`src/rtl/pat_slot_sched_pkg.sv`:
```
// Shared types and constants for the paddle-datapath slot scheduler.
package pat_slot_sched_pkg;

  typedef enum logic [2:0] {
    S_IDLE,
    S_INIT,
    S_ARB,
    S_FETCH,
    S_UPDATE,
    S_HALT
  } state_t;

  localparam int CODE_W_DEF  = 16;
  localparam int TIMEOUT_DEF = 8;

  localparam logic P0 = 1'b0;
  localparam logic P1 = 1'b1;

endpackage

```
`src/rtl/pat_slot_sched_rr_arb2.sv`:
```
// Two-way round-robin picker: on a tie the player that did not win last time is chosen.
module pat_slot_sched_rr_arb2
  import pat_slot_sched_pkg::*;
(
  input  logic [1:0] req,
  input  logic       last,
  output logic       gnt_vld,
  output logic       gnt_idx
);

  always_comb begin
    gnt_vld = |req;
    gnt_idx = P0;
    case (req)
      2'b01:   gnt_idx = P0;
      2'b10:   gnt_idx = P1;
      2'b11:   gnt_idx = ~last;
      default: gnt_idx = P0;
    endcase
  end

endmodule

```
`src/rtl/pat_slot_sched.sv`:
```
// Slot sequencer/arbiter for the shared paddle datapath: one code update per game tick.
// Optional stale-player watchdog with synthetic centred-paddle slots: define PAT_WATCHDOG_EN.
module pat_slot_sched
  import pat_slot_sched_pkg::*;
#(
  parameter int CODE_W  = CODE_W_DEF,
  parameter int TIMEOUT = TIMEOUT_DEF
) (
  input  logic              clk,
  input  logic              reset,
  input  logic              tick,
  input  logic              start,
  input  logic              brk,
  input  logic [1:0]        code_vld,
  input  logic [CODE_W-1:0] code0,
  input  logic [CODE_W-1:0] code1,
  output logic [1:0]        code_rdy,
  output logic              dp_init,
  output logic              dp_fetch,
  output logic              dp_update,
  output logic              dp_sel,
  output logic [CODE_W-1:0] dp_code,
  input  logic              dp_clear,
  input  logic              dp_stall,
  output logic              halted,
  output logic [1:0]        stale
);

  state_t     state, state_nxt;
  logic       last_grant;
  logic       brk_pend, brk_pend_nxt;
  logic       grant_now;
  logic [1:0] req_eff;
  logic [1:0] stale_int;
  logic       gnt_vld, gnt_idx;

  pat_slot_sched_rr_arb2 u_arb (
    .req     (req_eff),
    .last    (last_grant),
    .gnt_vld (gnt_vld),
    .gnt_idx (gnt_idx)
  );

  // A break seen during FETCH is remembered so UPDATE always follows FETCH.
  always_comb begin
    state_nxt    = state;
    brk_pend_nxt = 1'b0;
    grant_now    = 1'b0;
    case (state)
      S_IDLE: if (start) state_nxt = S_INIT;
      S_INIT: state_nxt = brk ? S_HALT : S_ARB;
      S_ARB: begin
        if (brk) begin
          state_nxt = S_HALT;
        end else if (dp_clear) begin
          state_nxt = S_INIT;
        end else if (tick && !dp_stall && gnt_vld) begin
          state_nxt = S_FETCH;
          grant_now = 1'b1;
        end
      end
      S_FETCH: begin
        state_nxt    = S_UPDATE;
        brk_pend_nxt = brk;
      end
      S_UPDATE: state_nxt = (brk || brk_pend) ? S_HALT : S_ARB;
      S_HALT:   if (start && !brk) state_nxt = S_INIT;
      default:  state_nxt = S_IDLE;
    endcase
  end

  always_ff @(posedge clk or posedge reset) begin
    if (reset) begin
      state      <= S_IDLE;
      brk_pend   <= 1'b0;
      last_grant <= P1;
      code_rdy   <= '0;
      dp_init    <= 1'b0;
      dp_fetch   <= 1'b0;
      dp_update  <= 1'b0;
      dp_sel     <= P0;
      dp_code    <= '0;
      halted     <= 1'b0;
    end else begin
      state     <= state_nxt;
      brk_pend  <= brk_pend_nxt;
      dp_init   <= (state_nxt == S_INIT);
      dp_fetch  <= (state_nxt == S_FETCH);
      dp_update <= (state_nxt == S_UPDATE);
      halted    <= (state_nxt == S_HALT);
      code_rdy  <= '0;
      if (grant_now) begin
        last_grant <= gnt_idx;
        dp_sel     <= gnt_idx;
        // A grant to a player without valid data is a synthetic centred-paddle slot.
        if (code_vld[gnt_idx]) begin
          dp_code           <= gnt_idx ? code1 : code0;
          code_rdy[gnt_idx] <= 1'b1;
        end else begin
          dp_code <= '0;
        end
      end
    end
  end

`ifdef PAT_WATCHDOG_EN
  localparam int CW = $clog2(TIMEOUT + 1);

  logic [CW-1:0] wd_cnt [2];

  always_ff @(posedge clk or posedge reset) begin
    if (reset) begin
      for (int i = 0; i < 2; i++) wd_cnt[i] <= '0;
    end else begin
      for (int i = 0; i < 2; i++) begin
        if (state == S_INIT || (code_rdy[i] && code_vld[i])) begin
          wd_cnt[i] <= '0;
        end else if (tick && wd_cnt[i] != CW'(TIMEOUT)) begin
          wd_cnt[i] <= wd_cnt[i] + CW'(1);
        end
      end
    end
  end

  always_comb begin
    for (int i = 0; i < 2; i++) stale_int[i] = (wd_cnt[i] == CW'(TIMEOUT));
  end

  assign req_eff = code_vld | stale_int;
`else
  logic unused_timeout;

  assign unused_timeout = (TIMEOUT != 0);
  assign stale_int      = '0;
  assign req_eff        = code_vld;
`endif

  assign stale = stale_int;

endmodule
```
`config.mk`:
```
export PLATFORM = ihp-sg13g2
export DESIGN_NAME = pat_slot_sched
export DESIGN_NICKNAME = d
export VERILOG_FILES = /design/src/rtl/pat_slot_sched_pkg.sv /design/src/rtl/pat_slot_sched_rr_arb2.sv /design/src/rtl/pat_slot_sched.sv
export SDC_FILE = /design/constraint.sdc
export NUM_CORES = 1
export LEC_CHECK = 0
export BUFFER_PORTS_ARGS = -buffer_cell sg13g2_buf_4
export CORE_UTILIZATION = 54
export DETAILED_ROUTE_END_ITERATION = 7
export GPL_TIMING_DRIVEN = 0
export PLACE_DENSITY_LB_ADDON = 0.08
export SYNTH_ARGS = -nofsm -noshare
export SYNTH_HDL_FRONTEND = slang
export SYNTH_HIERARCHICAL = 1
export SYNTH_SLANG_ARGS = --single-unit
```
`constraint.sdc`:
```
create_clock -name clk -period 2.3 [get_ports clk]
set_input_delay 0.115 -clock clk [delete_from_list [all_inputs] [get_ports clk]]
set_output_delay 0.115 -clock clk [all_outputs]
set_load 0.01 [all_outputs]
```
`ihp-sg13g2_excerpts/config.mk`:
```
# From ihp-sg13g2/config.mk (excerpt)
# A value set with ?= is a default, which the design's own settings replace.
export DONT_USE_CELLS += \
sg13g2_lgcp_1 \
sg13g2_sighold \
sg13g2_slgcp_1 \
sg13g2_dfrbp_2
export IO_PLACER_V ?= Metal2
export IO_PLACER_H ?= Metal3
export CORE_MARGIN ?= 17.5
export PLACE_DENSITY ?= 0.65
export MIN_ROUTING_LAYER    ?= Metal2
export MAX_ROUTING_LAYER    ?= Metal5
```
`ihp-sg13g2_excerpts/tech.lef`:
```
# From ihp-sg13g2/lef/sg13g2_tech.lef (excerpt)
LAYER Metal1
  TYPE ROUTING ;
  DIRECTION HORIZONTAL ;
  PITCH 0.42 ;
  WIDTH 0.16 ;
END Metal1
LAYER Metal2
  TYPE ROUTING ;
  DIRECTION VERTICAL ;
  PITCH 0.48 ;
  WIDTH 0.20 ;
END Metal2
LAYER Metal3
  TYPE ROUTING ;
  DIRECTION HORIZONTAL ;
  PITCH 0.42 ;
  WIDTH 0.20 ;
END Metal3
LAYER Metal4
  TYPE ROUTING ;
  DIRECTION VERTICAL ;
  PITCH 0.48 ;
  WIDTH 0.20 ;
END Metal4
LAYER Metal5
  TYPE ROUTING ;
  DIRECTION HORIZONTAL ;
  PITCH 0.42 ;
  WIDTH 0.20 ;
END Metal5
# From ihp-sg13g2/lef/sg13g2_stdcell.lef (excerpt)
SITE CoreSite
  CLASS CORE ;
  SIZE 0.48 BY 3.78 ;
END CoreSite
```
`ihp-sg13g2_excerpts/setRC.tcl`:
```
# From ihp-sg13g2/setRC.tcl (excerpt)
# Resistance in kohm and capacitance in pF, per um of wire. Final timing uses extracted values instead.
set_layer_rc -layer Metal2 -resistance 2.53519E-03 -capacitance 1.69121E-04
set_layer_rc -layer Metal3 -resistance 1.54329E-03 -capacitance 1.82832E-04
set_layer_rc -layer Metal4 -resistance 6.31424E-04 -capacitance 1.66454E-04
set_layer_rc -layer Metal5 -resistance 6.84051E-04 -capacitance 8.57431E-05
set_wire_rc -signal -resistance 2.07259E-03 -capacitance 1.73072E-04
set_wire_rc -clock -resistance 2.48603E-03 -capacitance 1.44812E-04
```
`ihp-sg13g2_excerpts/cells.lib`:
```
/* Parts of the Liberty data used for synthesis and timing (excerpt, values as in the source).
   Cells: for some kinds of gate, the type with the most instances after synthesis of run 1. Some
   cells of the worst setup path after layout of run 1 are included. Some of that path's arcs have
   their delay table, in full. The other tables are samples, cut to their first index points.
   Everything else is left out. */
/* ihp-sg13g2/lib/sg13g2_stdcell_typ_1p20V_25C.lib */
library (sg13g2_stdcell_typ_1p20V_25C) {
  delay_model : table_lookup;
  capacitive_load_unit (1,pf);
  leakage_power_unit : "1pW";
  time_unit : "1ns";
  voltage_unit : "1V";
  input_threshold_pct_fall : 50;
  input_threshold_pct_rise : 50;
  nom_temperature : 25;
  nom_voltage : 1.2;
  output_threshold_pct_fall : 50;
  output_threshold_pct_rise : 50;
  slew_lower_threshold_pct_fall : 20;
  slew_lower_threshold_pct_rise : 20;
  slew_upper_threshold_pct_fall : 80;
  slew_upper_threshold_pct_rise : 80;
  operating_conditions (sg13g2_stdcell_typ_1p20V_25C) {
    process : 1;
    temperature : 25;
    voltage : 1.2;
  }
  power_lut_template (POWER_7x7ds1) {
    variable_1 : input_transition_time;
    variable_2 : total_output_net_capacitance;
  }
  lu_table_template (TIMING_DELAY_7x7ds1) {
    variable_1 : input_net_transition;
    variable_2 : total_output_net_capacitance;
  }
  power_lut_template (passive_POWER_7x1ds1) {
    variable_1 : input_transition_time;
  }
  cell (sg13g2_a21oi_1) {
    area : 9.072;
    cell_leakage_power : 114.477;
    pin (Y) {
      direction : "output";
      function : "!((A1*A2)+B1)";
      internal_power () {
        related_pin : "B1";
        rise_power (POWER_7x7ds1) {
          index_1 ("0.0186, 0.0966");
          index_2 ("0.001, 0.0234, 0.039");
          values ( \
            "0.00220478, 0.00264468, 0.0026041", \
            "0.00214634, 0.00240001, 0.00244723" \
          );
        }
      }
    }
    pin (A1) {
      direction : "input";
      capacitance : 0.00301392;
      rise_capacitance : 0.00298592;
      fall_capacitance : 0.00304192;
    }
    pin (A2) {
      direction : "input";
      capacitance : 0.00304949;
      rise_capacitance : 0.00309582;
      fall_capacitance : 0.00300316;
    }
    pin (B1) {
      direction : "input";
      capacitance : 0.00287829;
      rise_capacitance : 0.0029488;
      fall_capacitance : 0.00280779;
    }
  }
  cell (sg13g2_and2_1) {
    area : 9.072;
    cell_leakage_power : 137.61;
    pin (X) {
      direction : "output";
      function : "(A*B)";
    }
    pin (A) {
      direction : "input";
      capacitance : 0.00254256;
      rise_capacitance : 0.00254437;
      fall_capacitance : 0.00254074;
    }
    pin (B) {
      direction : "input";
      capacitance : 0.00253612;
      rise_capacitance : 0.0025895;
      fall_capacitance : 0.00248274;
    }
  }
  cell (sg13g2_buf_16) {
    area : 45.36;
    pin (X) {
      direction : "output";
      function : "A";
      timing () {
        related_pin : "A";
        timing_sense : positive_unate;
        timing_type : combinational;
        cell_fall (TIMING_DELAY_7x7ds1) {
          index_1 ("0.0186, 0.0966, 0.174, 0.3294, 0.6408, 1.263, 2.5074");
          index_2 ("0.001, 0.3744, 0.624, 1.0368, 1.728, 2.88, 4.8");
          values ( \
            "0.0631229, 0.12956, 0.165312, 0.223308, 0.320019, 0.480939, 0.749005", \
            "0.100157, 0.167888, 0.203552, 0.261638, 0.358405, 0.519348, 0.78702", \
            "0.124746, 0.194519, 0.230303, 0.288416, 0.385101, 0.546034, 0.813954", \
            "0.160312, 0.234926, 0.270804, 0.328902, 0.425571, 0.586231, 0.854067", \
            "0.208986, 0.292811, 0.329244, 0.386726, 0.482565, 0.643289, 0.910704", \
            "0.26891, 0.367907, 0.406347, 0.464199, 0.560185, 0.719694, 0.985989", \
            "0.346639, 0.465055, 0.50836, 0.569306, 0.66554, 0.826143, 1.0922" \
          );
        }
      }
    }
    pin (A) {
      direction : "input";
      capacitance : 0.0170499;
      rise_capacitance : 0.0173358;
      fall_capacitance : 0.016764;
    }
  }
  cell (sg13g2_dfrbpq_1) {
    area : 48.9888;
    cell_leakage_power : 510.516;
    pin (Q) {
      direction : "output";
      function : "IQ";
    }
    pin (CLK) {
      direction : "input";
      capacitance : 0.00276968;
      rise_capacitance : 0.00296935;
      fall_capacitance : 0.00253673;
      internal_power () {
        rise_power (passive_POWER_7x1ds1) {
          index_1 ("0.0186, 0.0966");
          values ( \
            "0.0110468, 0.0106605" \
          );
        }
      }
    }
    pin (D) {
      direction : "input";
      capacitance : 0.00141962;
      rise_capacitance : 0.00140953;
      fall_capacitance : 0.00142972;
    }
    pin (RESET_B) {
      direction : "input";
      capacitance : 0.00508666;
      rise_capacitance : 0.00509659;
      fall_capacitance : 0.00507838;
    }
    ff (IQ,IQN) {
      clear : "RESET_B'";
      clocked_on : "CLK";
      next_state : "D";
    }
  }
  cell (sg13g2_nor3_2) {
    area : 16.3296;
    pin (Y) {
      direction : "output";
      function : "!(A+B+C)";
      timing () {
        related_pin : "A";
        timing_sense : negative_unate;
        timing_type : combinational;
        cell_rise (TIMING_DELAY_7x7ds1) {
          index_1 ("0.0186, 0.0966, 0.174, 0.3294, 0.6408, 1.263, 2.5074");
          index_2 ("0.001, 0.0468, 0.078, 0.1296, 0.216, 0.36, 0.6");
          values ( \
            "0.0698204, 0.274513, 0.411829, 0.638429, 1.01783, 1.65016, 2.70379", \
            "0.0948904, 0.301871, 0.439684, 0.66699, 1.04692, 1.67923, 2.73304", \
            "0.109775, 0.323608, 0.461461, 0.688967, 1.06903, 1.70201, 2.75691", \
            "0.128533, 0.362803, 0.502901, 0.731004, 1.11134, 1.74478, 2.79978", \
            "0.149125, 0.428172, 0.57874, 0.814054, 1.19694, 1.83053, 2.88534", \
            "0.168562, 0.527175, 0.698296, 0.957682, 1.35908, 2.00138, 3.05584", \
            "0.199321, 0.666973, 0.881741, 1.18385, 1.63132, 2.31513, 3.39595" \
          );
        }
      }
    }
    pin (A) {
      direction : "input";
      capacitance : 0.00575969;
      rise_capacitance : 0.00569391;
      fall_capacitance : 0.00582547;
    }
    pin (B) {
      direction : "input";
      capacitance : 0.0057518;
      rise_capacitance : 0.00575015;
      fall_capacitance : 0.00575344;
    }
    pin (C) {
      direction : "input";
      capacitance : 0.00557185;
      rise_capacitance : 0.00574315;
      fall_capacitance : 0.00540054;
    }
  }
  cell (sg13g2_or2_1) {
    area : 9.072;
    pin (X) {
      direction : "output";
      function : "(A+B)";
      timing () {
        related_pin : "A";
        timing_sense : positive_unate;
        timing_type : combinational;
        cell_fall (TIMING_DELAY_7x7ds1) {
          index_1 ("0.0186, 0.0966, 0.174, 0.3294, 0.6408, 1.263, 2.5074");
          index_2 ("0.001, 0.0234, 0.039, 0.0648, 0.108, 0.18, 0.3");
          values ( \
            "0.0927283, 0.157376, 0.193404, 0.251186, 0.347438, 0.507274, 0.773598", \
            "0.122088, 0.187558, 0.223618, 0.281505, 0.377676, 0.537585, 0.803749", \
            "0.142595, 0.209748, 0.246085, 0.304107, 0.400403, 0.56034, 0.826462", \
            "0.172335, 0.242905, 0.279786, 0.338107, 0.434607, 0.594686, 0.861024", \
            "0.213307, 0.291009, 0.328787, 0.387454, 0.484162, 0.64445, 0.910705", \
            "0.26711, 0.357022, 0.396859, 0.456482, 0.553222, 0.713341, 0.979829", \
            "0.336375, 0.446058, 0.490839, 0.553883, 0.653295, 0.813734, 1.08136" \
          );
        }
      }
    }
    pin (A) {
      direction : "input";
      capacitance : 0.00246875;
      rise_capacitance : 0.0024593;
      fall_capacitance : 0.00247819;
    }
    pin (B) {
      direction : "input";
      capacitance : 0.00229712;
      rise_capacitance : 0.00234896;
      fall_capacitance : 0.00224527;
    }
  }
}
```
# After elaboration in Yosys (flattened, before gate mapping)
# Cells that the tools add are included.
op_classes:
  addsub: 0
  n_bitwise: 1
  n_mul: 0
  n_reduce_logical: 9
  n_eq_ne: 11
  n_div: 0
  muxes: 22
  shift: 0
  magnitude_cmp: 2
ops:
  columns: ["operator", "n"]
  rows:
  - ["$mux 16", 2]
  - ["$mux 3", 7]
  - ["$pmux 3 s6", 1]
  - ["$eq 3x3->1 const B", 4]
  - ["$eq 3x2->1 const B", 3]
  - ["$mux 1", 8]
  - ["$eq 3x1->1 const B", 2]
  - ["$eq 2x2->1 const B", 2]
  - ["$logic_and 1x1->1", 4]
  - ["$mux 2", 2]
  - ["$logic_not 3->1", 1]
  - ["$logic_not 1->1", 2]
  - ["$lt 1x2->1 const B", 1]
  - ["$pmux 1 s2", 1]
  - ["$reduce_or 2->1", 1]
  - ["$demux 1 s1", 1]
  - ["$ge 1x1->1 const B", 1]
  - ["$logic_or 1x1->1", 1]
  - ["$not 1->1", 1]
word_totals:
  latch_bits: 0
  ff_bits: 28
  wordCells: 55
  mem_bits_rw: 0
  input_bits: 41
  romBits: 0
  mem_count: 0

# Depth between registers and ports, before layout
# Gate-level depths: netlist of run 1.
logic_depth:
  depth_word: 8
  depth_mapped: 8
  mapped_depth_nobuf: 6

# Hierarchy
# The synthesis of run 1 kept the hierarchy.
modules_own_cells:
  columns: ["mod", "area_per_inst_um2", "seq_area_each_um2", "cells_per_inst", "n_inst"]
  rows:
  - ["pat_slot_sched", 2756.1, 1371.7, 157, 1]
  - ["pat_slot_sched_rr_arb2", 23.6, 0.0, 3, 1]

# Worst setup path after synthesis of run 1
# No wires, ideal clock.
synth_path:
  path_type: "reg-to-reg"
  from: "register state[0]"
  to: "register dp_code[0]"
  path_stages_with_launch: 7
  synth_period_minus_slack_ns: 0.981
  slack_ns: 1.319
  t_arrival_ns: 0.864
  setup_time_ns: 0.117
  path_cell_list: "dfrbpq_1 > or2_1 > or4_1 > buf_8 > buf_16 > nor3_2 > a21o_1"
synth_via:
  elab_chain_cells: 2
synth_rtl:
  columns: ["element", "line_no", "text"]
  rows:
  - ["start, declared", "pat_slot_sched.sv:29", "state_t state, state_nxt;"]
  - ["start signal, assigned", "pat_slot_sched.sv:85", "state <= state_nxt;"]
  - ["$eq 3x2->1", "pat_slot_sched.sv:49", "case (state)"]
  - ["$mux 1", "pat_slot_sched.sv:49", null]
  - ["end signal, assigned", "pat_slot_sched.sv:97", "dp_code <= gnt_idx ? code1 : code0;"]
  - ["end, declared", "pat_slot_sched.sv:22", "output logic [CODE_W-1:0] dp_code,"]
# No other way between the ends.
# A chain may end at the register's enable or synchronous reset.

# Final worst setup path of run 1
layout_path:
  from: "register state[0]"
  to: "register dp_code[15]"
# The elaborated chain is that of the path after synthesis.

# Use of the excerpt's cells after synthesis of run 1
synth_cells_by_type:
  columns: ["cell_type", "n", "area_um2"]
  rows:
  - ["dfrbpq_1", 28, 1371.7]
  - ["a21oi_1", 21, 190.5]
  - ["and2_1", 18, 163.3]
  - ["nor3_2", 9, 147.0]
  - ["or2_1", 7, 63.5]
  - ["buf_16", 1, 45.4]
  - ["types not in the excerpt (22)", 76, 798.3]
  - ["total", 160, 2779.7]

# Cell delays on the worst setup path of the routed design of run 1
# Extracted parasitics: loads include the wires, and delays are computed at the effective capacitance, not at the whole load.
layout_path_start:
  path_type: "reg-to-reg"
  launch_clk_at_ns: 0.1940
layout_arcs:
  columns: ["cell_type", "arc", "edge_in_out", "input_wire_delay_ns", "input_slew_ns", "fanout", "load_cap_pF", "arc_delay_ns", "out_arrival_ns"]
  rows:
  - ["dfrbpq_1", "CLK -> Q", "rise -> fall", 0.0000, 0.0490, 8, 0.0334, 0.2458, 0.4397]
  - ["or2_1", "A -> X", "fall -> fall", 0.0001, 0.1076, 1, 0.0035, 0.1324, 0.5722]
  - ["or4_1", "B -> X", "fall -> fall", 0.0000, 0.0309, 1, 0.0087, 0.2155, 0.7876]
  - ["buf_8", "A -> X", "fall -> fall", 0.0000, 0.0584, 3, 0.0159, 0.0873, 0.8750]
  - ["buf_1", "A -> X", "fall -> fall", 0.0001, 0.0228, 8, 0.0577, 0.1858, 1.0608]
  - ["buf_16", "A -> X", "fall -> fall", 0.0006, 0.1823, 3, 0.0218, 0.1305, 1.1919]
  - ["buf_1", "A -> X", "fall -> fall", 0.0002, 0.0269, 8, 0.0637, 0.2007, 1.3928]
  - ["nor3_2", "A -> Y", "fall -> rise", 0.0005, 0.2006, 1, 0.0065, 0.1392, 1.5325]
  - ["a21o_1", "B1 -> X", "rise -> rise", 0.0001, 0.0952, 1, 0.0036, 0.0941, 1.6266]
layout_capture:
  t_arrival_ns: 1.6267
  required_ns: 2.3824
  slack_ns: 0.7558

==> results of run 1 <==
-- power by group --
| part | switching (uW) | internal (uW) |
|---|---|---|
| clock | 101 | 80.6 |
| combinational | 167 | 203 |
| sequential | 44.0 | 787 |
| total | 312 | 1070 |
-- flip-flops by register name, indices dropped and copies added (netlist names) --
| signal | count |
|---|---|
| dp_code | 16 |
| state | 3 |
| code_rdy | 2 |
| brk_pend | 1 |
| dp_fetch | 1 |
| dp_init | 1 |
| dp_sel | 1 |
| dp_update | 1 |
| halted | 1 |
| last_grant | 1 |
-- cell type report --
type	count	area, sq um
buffer	12	187
sequential	28	1370
inverter	10	56.2
fill	217	965
clock buffer	5	72.6
multi-input combinational	109	1160
timing repair buffer	77	1010
tie	2	14.5
-- worst paths after layout --
kind	from	to	slack, ns	depth (start not counted)
setup / recovery	state[0]	dp_code[15]	0.76	8
hold / removal	brk	brk_pend	0.07	2
setup reg to reg	state[0]	dp_code[15]	0.76	8
hold reg to reg	dp_code[0]	dp_code[0]	0.31	1
max in group asynchronous	reset	state[0]	1.78	4
min in group asynchronous	reset	dp_code[9]	0.43	4
-- layout by cell type (no fill, tap or decap), types with 7 or more instances in the layout --
master	Yosys	routed
dfrbpq_1	28	28
and2_1	18	18
or2_1	7	7
nor3_2	9	9
a21o_1	20	20
nor3_1	7	7
buf_4	1	68
inv_1	9	9
a21oi_1	21	21
buf_1	4	19
-- through the flow --
| stage | utilization, % | instances | cell area [sq um] | setup slack (ns) | total power, uW |
|---|---|---|---|---|---|
| after CTS | 80.0 | 243 | 3870 | 0.777 | 1390 |
| after detailed placement | 78.5 | 238 | 3800 | 0.700 | 1210 |
| after global routing | 80.0 | 243 | 3870 | 0.667 | 1450 |
| after global placement | 76.3 | 223 | 3690 | 1.17 | 1180 |
| final | 80.0 | 243 | 3870 | 0.756 | 1380 |
| after floorplan | - | 161 | 2790 | 1.32 | 1040 |
-- per-layer routing --
layer	global-route usage [%]	part of all wire [%]	vias up	wire, um
Metal4	0	1.9	0	118
Metal2	21.1	56	587	3390
Metal5	0	0	-	0
Metal3	11.2	42	28	2580
Metal1	-	-	730	-
-- cells by family after synthesis --
logic type	Yosys count	share of synthesized area, %
flops	28	49.3
simple gates	62	23.1
other cells	1	0.261
compound gates	47	18.5
buf+inv	22	8.75
==> impl_metrics.csv, run 1 <==
group,metric,value,unit
outcome,status,"finished clean",
detailed_routing,wl_per_cell,25.1,um
worst_setup_path,critPathMostFrequentCell,"buf_1",
cts,clkLatencyLatePin,0.19,ns
synth,synthFlopType,"dfrbpq_1",
detailed_routing,drt_iter0_drc,63,
detailed_routing,vias,1345,
die,fp.dieArea,0.0114,sq mm
worst_setup_path,crit_buf_inv,4,
synth,yosysMostFrequentCell,"dfrbpq_1",
global_routing,grt_use_total,7.78,%
synth,ys_seq_elements,28,
sta,timing.fmax,0.648,GHz
cts,clkTransAtPathRegs,0.05,ns
worst_setup_path,slowest_delay,0.25,ns
placement,hpwl,5.06,mm
finish,antenna_cells,0,
placement,port_buffers,62,
sta,finalSetupTns,0,ns
sta,fin_crit_sh,67.1,%
sta,final.min_clock_period,1.54,ns
detailed_routing,drc_errors,0,
global_routing,grt.overflow.total,0,
worst_setup_path,crit_path_end_kind,"flop",
die,io_pins,66,
placement,gp_congestion,0.570,
sta,skew,0.00345,ns
sta,setup_viol,0,
die,taps,0,
synth,yosys.area.top_type,"dfrbpq_1",
synth,synth_cells,160,
cts,root_buffer,"buf_4",
global_routing,antenna_found_initial,0,
power_and_ir_drop,ir_worst_vdd,2540,uV
worst_setup_path,arrival,1.63,ns
detailed_routing,via_per_inst,5.53,
min_path,min_path_type,"primary input to flop",
cts,ctsResizeCount,0,
worst_setup_path,worst_ep_required_time,2.38,ns
worst_setup_path,critPathLaunchType,"flop",
flow_run,maxCapViolCount,0,
sta,slew-limit-headroom,89.6,%
sta,final_max_slew_viol_count,0,
sta,rsz0062_at_grt,"no",
die,initial_core_util,57.5,%
finish,nets,286,
power_and_ir_drop,power.leakage,0.0893,uW
synth,seq_area_frac_synth,49.3,%
detailed_routing,dr.pass1.iters,4,
cts,cts_buffers,5,
die,coreArea,0.00483,sq mm
cts,cts.path.max_buffers,2,
finish,drive_gt1_share,35.4,%
power_and_ir_drop,powerDensity,358,mW/mm^2
synth,yosysTopAreaCellShare,49.3,%
cts,htreeDepth,2,
cts,cts_tree,"done",
worst_setup_path,crit_fanout,8,
worst_setup_path,cp_top_family,"buffers and inverters",
synth,synthTopCellsByArea,"dfrbpq_1 (49%), a21o_1 (9.1%), a21oi_1 (6.9%), and2_1 (5.9%), nor3_2 (5.3%)",
worst_setup_path,worst_path_max_delay_cell,"dfrbpq_1",
cts,clock_sinks,28,
global_routing,grt_max_degree,9,
global_routing,grt_pass1_wl,9.55,mm
finish,syn_to_final_growth,39.2,%
synth,postSynthAreaPerCell,17.4,sq um
sta,whs,0.0673,ns
worst_setup_path,path_class,"flop to flop",
global_routing,grt_pass1_vias,1415,
die,rows,18,
sta,tightest_slew,0.261,ns
synth,synthTopCellsByCount,"dfrbpq_1 (28), a21oi_1 (21), a21o_1 (20)",
cts,holdBufCountCts,0,
detailed_routing,finalWirelength,6.09,mm
synth,synth_cell_types,28,
sta,hold_violations,0,
synth,syn_area,0.00278,sq mm
sta,drv_fanout,0,
cts,postCtsSetupBuffers,0,
die,die_h,107,um
detailed_routing,ant_nets,0,
synth,yosysWarningCount,4,
die,die_w,107,um
worst_setup_path,worstPathCellList,"or2_1 > or4_1 > buf_8 > buf_1 > buf_16 > buf_1 > nor3_2 > a21o_1",
Note: power is estimated with default switching activity, not from simulation.
==> inputs of run 2 (changes only) <==
--- a/config.mk
+++ b/config.mk
@@ -6,7 +6,7 @@
 export NUM_CORES = 1
 export LEC_CHECK = 0
 export BUFFER_PORTS_ARGS = -buffer_cell sg13g2_buf_4
-export CORE_UTILIZATION = 54
+export CORE_UTILIZATION = 50
 export DETAILED_ROUTE_END_ITERATION = 7
 export GPL_TIMING_DRIVEN = 0
 export PLACE_DENSITY_LB_ADDON = 0.08
==> constraint.sdc (replaced) <==
create_clock -name clk -period 1.6 [get_ports clk]
set_input_delay 0.08 -clock clk [delete_from_list [all_inputs] [get_ports clk]]
set_output_delay 0.08 -clock clk [all_outputs]
set_load 0.01 [all_outputs]
==> run 2 against run 1 <==
Largest power group unchanged. Routed wire length fell by 2.4%. Critical path type unchanged. Sequential share of layout area is essentially flat. Via count decreased by 1.7%. Die area increased by 5.3%. Worst hold slack lost 0.030 ns.
==> impl_metrics.csv, run 2 (synthesized netlist as in run 1, its figures left out) <==
group,metric,value,unit
placement,gp_congestion,0.546,
placement,hpwl,5.00,mm
detailed_routing,wl_per_cell,24.6,um
sta,drv_fanout,0,
die,die_w,110,um
power_and_ir_drop,switching_share,22.3,%
die,rows,19,
sta,fin_crit_sh,91.2,%
die,coreArea,0.00531,sq mm
worst_setup_path,path_class,"flop to flop",
die,io_pins,66,
worst_setup_path,r2r_setup_slack,0.14,ns
global_routing,antenna_found_initial,0,
worst_setup_path,arrival,1.54,ns
power_and_ir_drop,seq_power_share,60.2,%
min_path,hold_depth,2,
detailed_routing,drt_iter0_drc,56,
worst_setup_path,worst_ep_required_time,1.68,ns
power_and_ir_drop,switchingPower,443,uW
die,taps,0,
worst_setup_path,timing.rr.end,"dp_code[15]",
cts,cts.path.max_buffers,2,
die,initial_core_util,52.4,%
die,die_h,110,um
power_and_ir_drop,powerDensity,513,mW/mm^2
min_path,min_to,"brk_pend",
finish,layout_common_cells,"buf_4 (68), dfrbpq_1 (28), a21oi_1 (21)",
worst_setup_path,r2r_cells,10,
power_and_ir_drop,combinationalPowerShare,26.8,%
global_routing,grt_max_degree,9,
worst_setup_path,crit_path_end_kind,"flop",
cts,htreeDepth,2,
detailed_routing,dr.pass1.iters,4,
finish,drive_gt1_share,36.0,%
min_path,hp-start,"brk",
cts,postCtsSetupBuffers,0,
detailed_routing,via_per_inst,5.46,
sta,finalSetupTns,0,ns
sta,skew,0.00339,ns
detailed_routing,ant_nets,0,
finish,regMostFlops,"dp_code",
worst_setup_path,critPathLaunchType,"flop",
sta,hold_violations,0,
placement,port_buffers,62,
sta,tightest_slew,0.256,ns
sta,slew-limit-headroom,89.8,%
power_and_ir_drop,clockPowerShare,13.0,%
worst_setup_path,crit_fanout,8,
finish,mostFrequentLayoutCell,"buf_4",
cts,cts_tree,"done",
die,fp.dieArea,0.0120,sq mm
detailed_routing,vias,1322,
finish,syn_to_final_growth,39.0,%
cts,clkLatencyLatePin,0.19,ns
sta,timing.fmax,0.685,GHz
power_and_ir_drop,totalPowerFinal,1980,uW
worst_setup_path,r2r-start,"last_grant",
finish,reg.largest.list,"dp_code x16, state x3, code_rdy x2",
cts,cts_buffers,5,
cts,root_buffer,"buf_4",
global_routing,grt_use_total,7.00,%
sta,setup_viol,0,
cts,clkTransAtPathRegs,0.05,ns
sta,final.min_clock_period,1.46,ns
power_and_ir_drop,p_int,1540,uW
power_and_ir_drop,ir_worst_vdd,5810,uV
flow_run,maxCapViolCount,0,
sta,rsz0062_at_grt,"no",
outcome,status,"finished clean",
finish,nets,285,
sta,final_max_slew_viol_count,0,
min_path,min_path_type,"primary input to flop",
finish,antenna_cells,0,
finish,largest_reg_flops,16,
global_routing,grt.overflow.total,0,
detailed_routing,finalWirelength,5.94,mm
finish,final_util,72.8,%
cts,clock_sinks,28,
detailed_routing,drc_errors,0,
power_and_ir_drop,power.leakage,0.119,uW
global_routing,grt_pass1_vias,1420,
global_routing,grt_pass1_wl,9.33,mm
==> run 2: changes by cell type in the layout (fill, tap and decap cells not counted) <==
cell,previous run,this run
buf_1,19,17
buf_2,3,4
==> run 2: power groups by stage <==
stage          Clock (uW)  Sequential [uW]  Combinational (uW)
6_report              258             1190                 531
5_1_grt               291             1200                 585
4_1_cts               264             1190                 532
3_5_place_dp            0             1210                 531
3_3_place_gp            0             1200                 497
2_1_floorplan           0             1210                 285
==> run 2: critical path, stage by stage (launching register included) <==
cell	delay, ns
dfrbpq_1	0.18
inv_1	0.05
a21oi_1	0.11
buf_2	0.11
buf_1	0.16
inv_1	0.18
buf_2	0.13
buf_1	0.15
a21oi_1	0.12
nor3_2	0.05
a21o_1	0.12
==> run 2: stage by stage <==
stage / std cells / hold WS (ns) / worst slack (ns) / area (sq um)
6_report: 242 / 0.0375 / 0.141 / 3860
5_1_grt: 242 / 0.0197 / 0.0305 / 3860
4_1_cts: 242 / 0.0298 / 0.0760 / 3860
3_5_place_dp: 237 / 0.238 / 0.0595 / 3790
3_3_place_gp: 223 / 0.249 / 0.488 / 3690
2_1_floorplan: 161 / 0.176 / 0.619 / 2790
==> run 2: how the worst max path moves through the flow <==
stage	start	endpoint	slack [ns]	depth (start not counted)
after floorplan	state[0]	dp_code[0]	0.62	6
after global placement	last_grant	dp_code[12]	0.49	8
after detailed placement	brk	dp_code[13]	0.06	10
after CTS	state[0]	dp_code[13]	0.08	8
after global routing	last_grant	dp_code[12]	0.03	10
final	last_grant	dp_code[15]	0.14	10
==> run 2: cell type report <==
| class | count | area [sq um] |
|---|---|---|
| fill | 260 | 1450 |
| sequential | 28 | 1370 |
| multi-input combinational | 109 | 1160 |
| timing repair buffer | 76 | 1000 |
| buffer | 12 | 187 |
| clock buffer | 5 | 72.6 |
| inverter | 10 | 56.2 |
| tie | 2 | 14.5 |
==> run 2: layer usage <==
metal | routed length [um] | vias up | track usage, %
Metal5 | 0 | - | 0
Metal4 | 72 | 0 | 0
Metal3 | 2560 | 18 | 10.8
Metal2 | 3310 | 576 | 18.1
Metal1 | - | 728 | -
==> run 2: timing repair <==
| item | in CTS | in global routing |
|---|---|---|
| hold buffers | 0 | 0 |
| endpoints found under the setup margin | 0 | 4 |
| resized for setup | 0 | 1 |
==> inputs of run 3 (changes only) <==
--- a/config.mk
+++ b/config.mk
@@ -5,12 +5,12 @@
 export SDC_FILE = /design/constraint.sdc
 export NUM_CORES = 1
 export LEC_CHECK = 0
+export ABC_CLOCK_PERIOD_IN_PS = 1600
 export BUFFER_PORTS_ARGS = -buffer_cell sg13g2_buf_4
-export CORE_UTILIZATION = 50
+export CORE_UTILIZATION = 35
 export DETAILED_ROUTE_END_ITERATION = 7
 export GPL_TIMING_DRIVEN = 0
 export PLACE_DENSITY_LB_ADDON = 0.08
 export SYNTH_ARGS = -nofsm -noshare
 export SYNTH_HDL_FRONTEND = slang
-export SYNTH_HIERARCHICAL = 1
 export SYNTH_SLANG_ARGS = --single-unit
==> run 3 against run 2 <==
Register-to-register slack better by 0.18 ns. Clock skew about the same. Clock power down 3%. Die area up 24%. Routed wire length down 1.2%. First-iteration DRC count down 27%. Critical path type unchanged. Critical endpoint is now dp_code[8]. Highest routed layer unchanged.
==> impl_metrics.csv, run 3 <==
group,metric,value,unit
finish,final.fill_count,420,
power_and_ir_drop,seq_power_share,59.7,%
worst_setup_path,worst_ep_required_time,1.68,ns
detailed_routing,wl_per_cell,25.1,um
worst_setup_path,worstPathCellList,"o21ai_1 > buf_4 > buf_1 > buf_4 > buf_1 > o21ai_1 > mux2_1",
finish,layout_common_cells,"buf_4 (68), dfrbpq_1 (28), inv_1 (23)",
power_and_ir_drop,ir_worst_vdd,10600,uV
worst_setup_path,r2r_cells,7,
cts,cts.path.max_buffers,2,
die,taps,0,
worst_setup_path,critPathLaunchType,"flop",
global_routing,grt_pass1_vias,1384,
power_and_ir_drop,powerDensity,562,mW/mm^2
global_routing,antenna_found_initial,0,
placement,place_ws,0.157,ns
die,die_w,122,um
sta,fin_crit_sh,79.7,%
synth,syn_area,0.00265,sq mm
finish,nets,277,
worst_setup_path,path_class,"flop to flop",
sta,final.min_clock_period,1.28,ns
synth,ys_seq_elements,28,
finish,antenna_cells,0,
synth,postSynthAreaPerCell,17.4,sq um
worst_setup_path,crit_path_end_kind,"flop",
sta,whs,0.0414,ns
sta,hold_violations,0,
global_routing,grt_pass1_wl,8.87,mm
global_routing,grt_max_degree,9,
cts,clock_sinks,28,
power_and_ir_drop,p_int,1630,uW
worst_setup_path,worst_path_max_delay_cell,"dfrbpq_1",
sta,setup_viol,0,
die,initial_core_util,36.8,%
synth,synthTopCellsByArea,"dfrbpq_1 (52%), mux2_1 (12%), o21ai_1 (7.5%), nand3_1 (5.5%), inv_1 (4.7%)",
die,die_h,122,um
cts,htreeDepth,2,
synth,synth_cells,152,
cts,postCtsSetupBuffers,0,
finish,drive_gt1_share,32.9,%
cts,holdBufCountCts,0,
synth,yosysWarningCount,1,
power_and_ir_drop,combinationalPowerShare,28.3,%
sta,slew-limit-headroom,90.1,%
power_and_ir_drop,switchingPower,464,uW
finish,final_cell_area,0.00372,sq mm
power_and_ir_drop,switching_share,22.2,%
placement,port_buffers,61,
detailed_routing,finalWirelength,5.87,mm
detailed_routing,via_per_inst,5.38,
placement,postPlaceCellArea,0.00365,sq mm
synth,yosysMostFrequentCell,"dfrbpq_1",
detailed_routing,ant_nets,0,
synth,synthFlopType,"dfrbpq_1",
cts,clkTransAtPathRegs,0.05,ns
cts,ctsResizeCount,0,
synth,synthTopCellsByCount,"dfrbpq_1 (28), inv_1 (23), o21ai_1 (22)",
finish,mostFrequentLayoutCell,"buf_4",
die,io_pins,66,
finish,regMostFlops,"dp_code",
min_path,hold_depth,2,
sta,final_max_slew_viol_count,0,
cts,cts_buffers,5,
placement,hpwl,4.94,mm
outcome,status,"finished clean",
synth,synth_cell_types,26,
detailed_routing,drc_errors,0,
sta,timing.fmax,0.784,GHz
die,rows,22,
worst_setup_path,crit_fanout,8,
detailed_routing,dr.pass1.iters,4,
flow_run,maxCapViolCount,0,
power_and_ir_drop,power.leakage,0.243,uW
worst_setup_path,arrival,1.35,ns
cts,cts_tree,"done",
sta,skew,0.00318,ns
detailed_routing,drt_iter0_drc,41,
sta,finalSetupTns,0,ns
global_routing,grt.overflow.total,0,
sta,drv_fanout,0,
die,fp.dieArea,0.0149,sq mm
sta,rsz0062_at_grt,"no",
placement,gp_congestion,0.553,
synth,yosysTopAreaCellShare,51.9,%
finish,reg.largest.list,"dp_code x16, state x3, code_rdy x2",
sta,setup_ws,0.324,ns
finish,final_util,51.8,%
cts,root_buffer,"buf_4",
detailed_routing,vias,1258,
synth,seq_area_frac_synth,51.9,%
power_and_ir_drop,clockPowerShare,12.0,%
synth,yosys.area.top_type,"dfrbpq_1",
finish,syn_to_final_growth,40.6,%
sta,tightest_slew,0.247,ns
worst_setup_path,slowest_delay,0.20,ns
finish,largest_reg_flops,16,
die,coreArea,0.00719,sq mm
min_path,min_path_type,"primary input to flop",
global_routing,grt_use_total,5.42,%
cts,clkLatencyLatePin,0.19,ns
==> run 3: cell types whose count changed in the layout (fill, tap and decap cells not counted), sizes merged, moves of 15 or more <==
cell   previous run  this run
o21ai             3        22
mux2              0        18
a21oi            22         1
and2             18         1
a21o             20         2
nand3             1        16
==> run 3: final cells by class <==
cell class / count / area, sq um / share of cell area [%]
Sequential cell: 28 / 1370 / 36.9
Clock buffer: 5 / 72.6 / 1.95
Timing Repair Buffer: 76 / 994 / 26.7
Tie cell: 2 / 14.5 / 0.390
Inverter: 23 / 125 / 3.37
Multi-Input combinational cell: 88 / 985 / 26.5
Buffer: 12 / 156 / 4.20
==> run 3: final timing paths <==
kind                         endpoint  slack, ns  startpoint
min reg2reg                dp_code[0]       0.33  dp_code[0]
max in group asynchronous  dp_code[0]       1.09       reset
min                          brk_pend       0.04         brk
max                        dp_code[8]       0.32  last_grant
max reg2reg                dp_code[8]       0.32  last_grant
min in group asynchronous  last_grant       0.38       reset
==> run 3: cell families after synthesis <==
family	Yosys count	synth area share (%)
multiplexers	18	12.3
buffers and inverters	35	10.6
other	1	0.274
flip-flops	28	51.9
AND/OR/NAND/NOR	42	14.5
AO/OA/AOI/OAI	28	10.4
==> run 3: metrics by stage <==
step                power (uW)  cells
floorplan                 1560    153
global placement          1820    214
detailed placement        1860    229
CTS                       2110    234
global route              2200    234
finish                    2090    234
==> run 3: worst max-delay path: cells and delay by family, from the launching register on <==
kind	cells	cell delay, ns
DFF	1	0.20
muxes	1	0.12
buffers and inverters	4	0.65
AOI/OAI and AO/OA	2	0.20
==> run 3: power by group through the flow <==
| stage | Sequential (uW) | Clock (uW) | Combinational [uW] |
|---|---|---|---|
| finish | 1250 | 251 | 591 |
| CTS | 1250 | 259 | 599 |
| global placement | 1260 | 0 | 565 |
| global route | 1260 | 283 | 649 |
| detailed placement | 1260 | 0 | 597 |
| floorplan | 1270 | 0 | 290 |
==> run 3: per-layer routing <==
metal | wire length, um | vias up | track usage [%] | part of all wire (%)
Metal4 | 48 | 0 | 0 | 0.82
Metal1 | - | 692 | - | -
Metal3 | 2930 | 9 | 9.66 | 50
Metal5 | 0 | - | 0 | 0
Metal2 | 2900 | 557 | 12.3 | 49
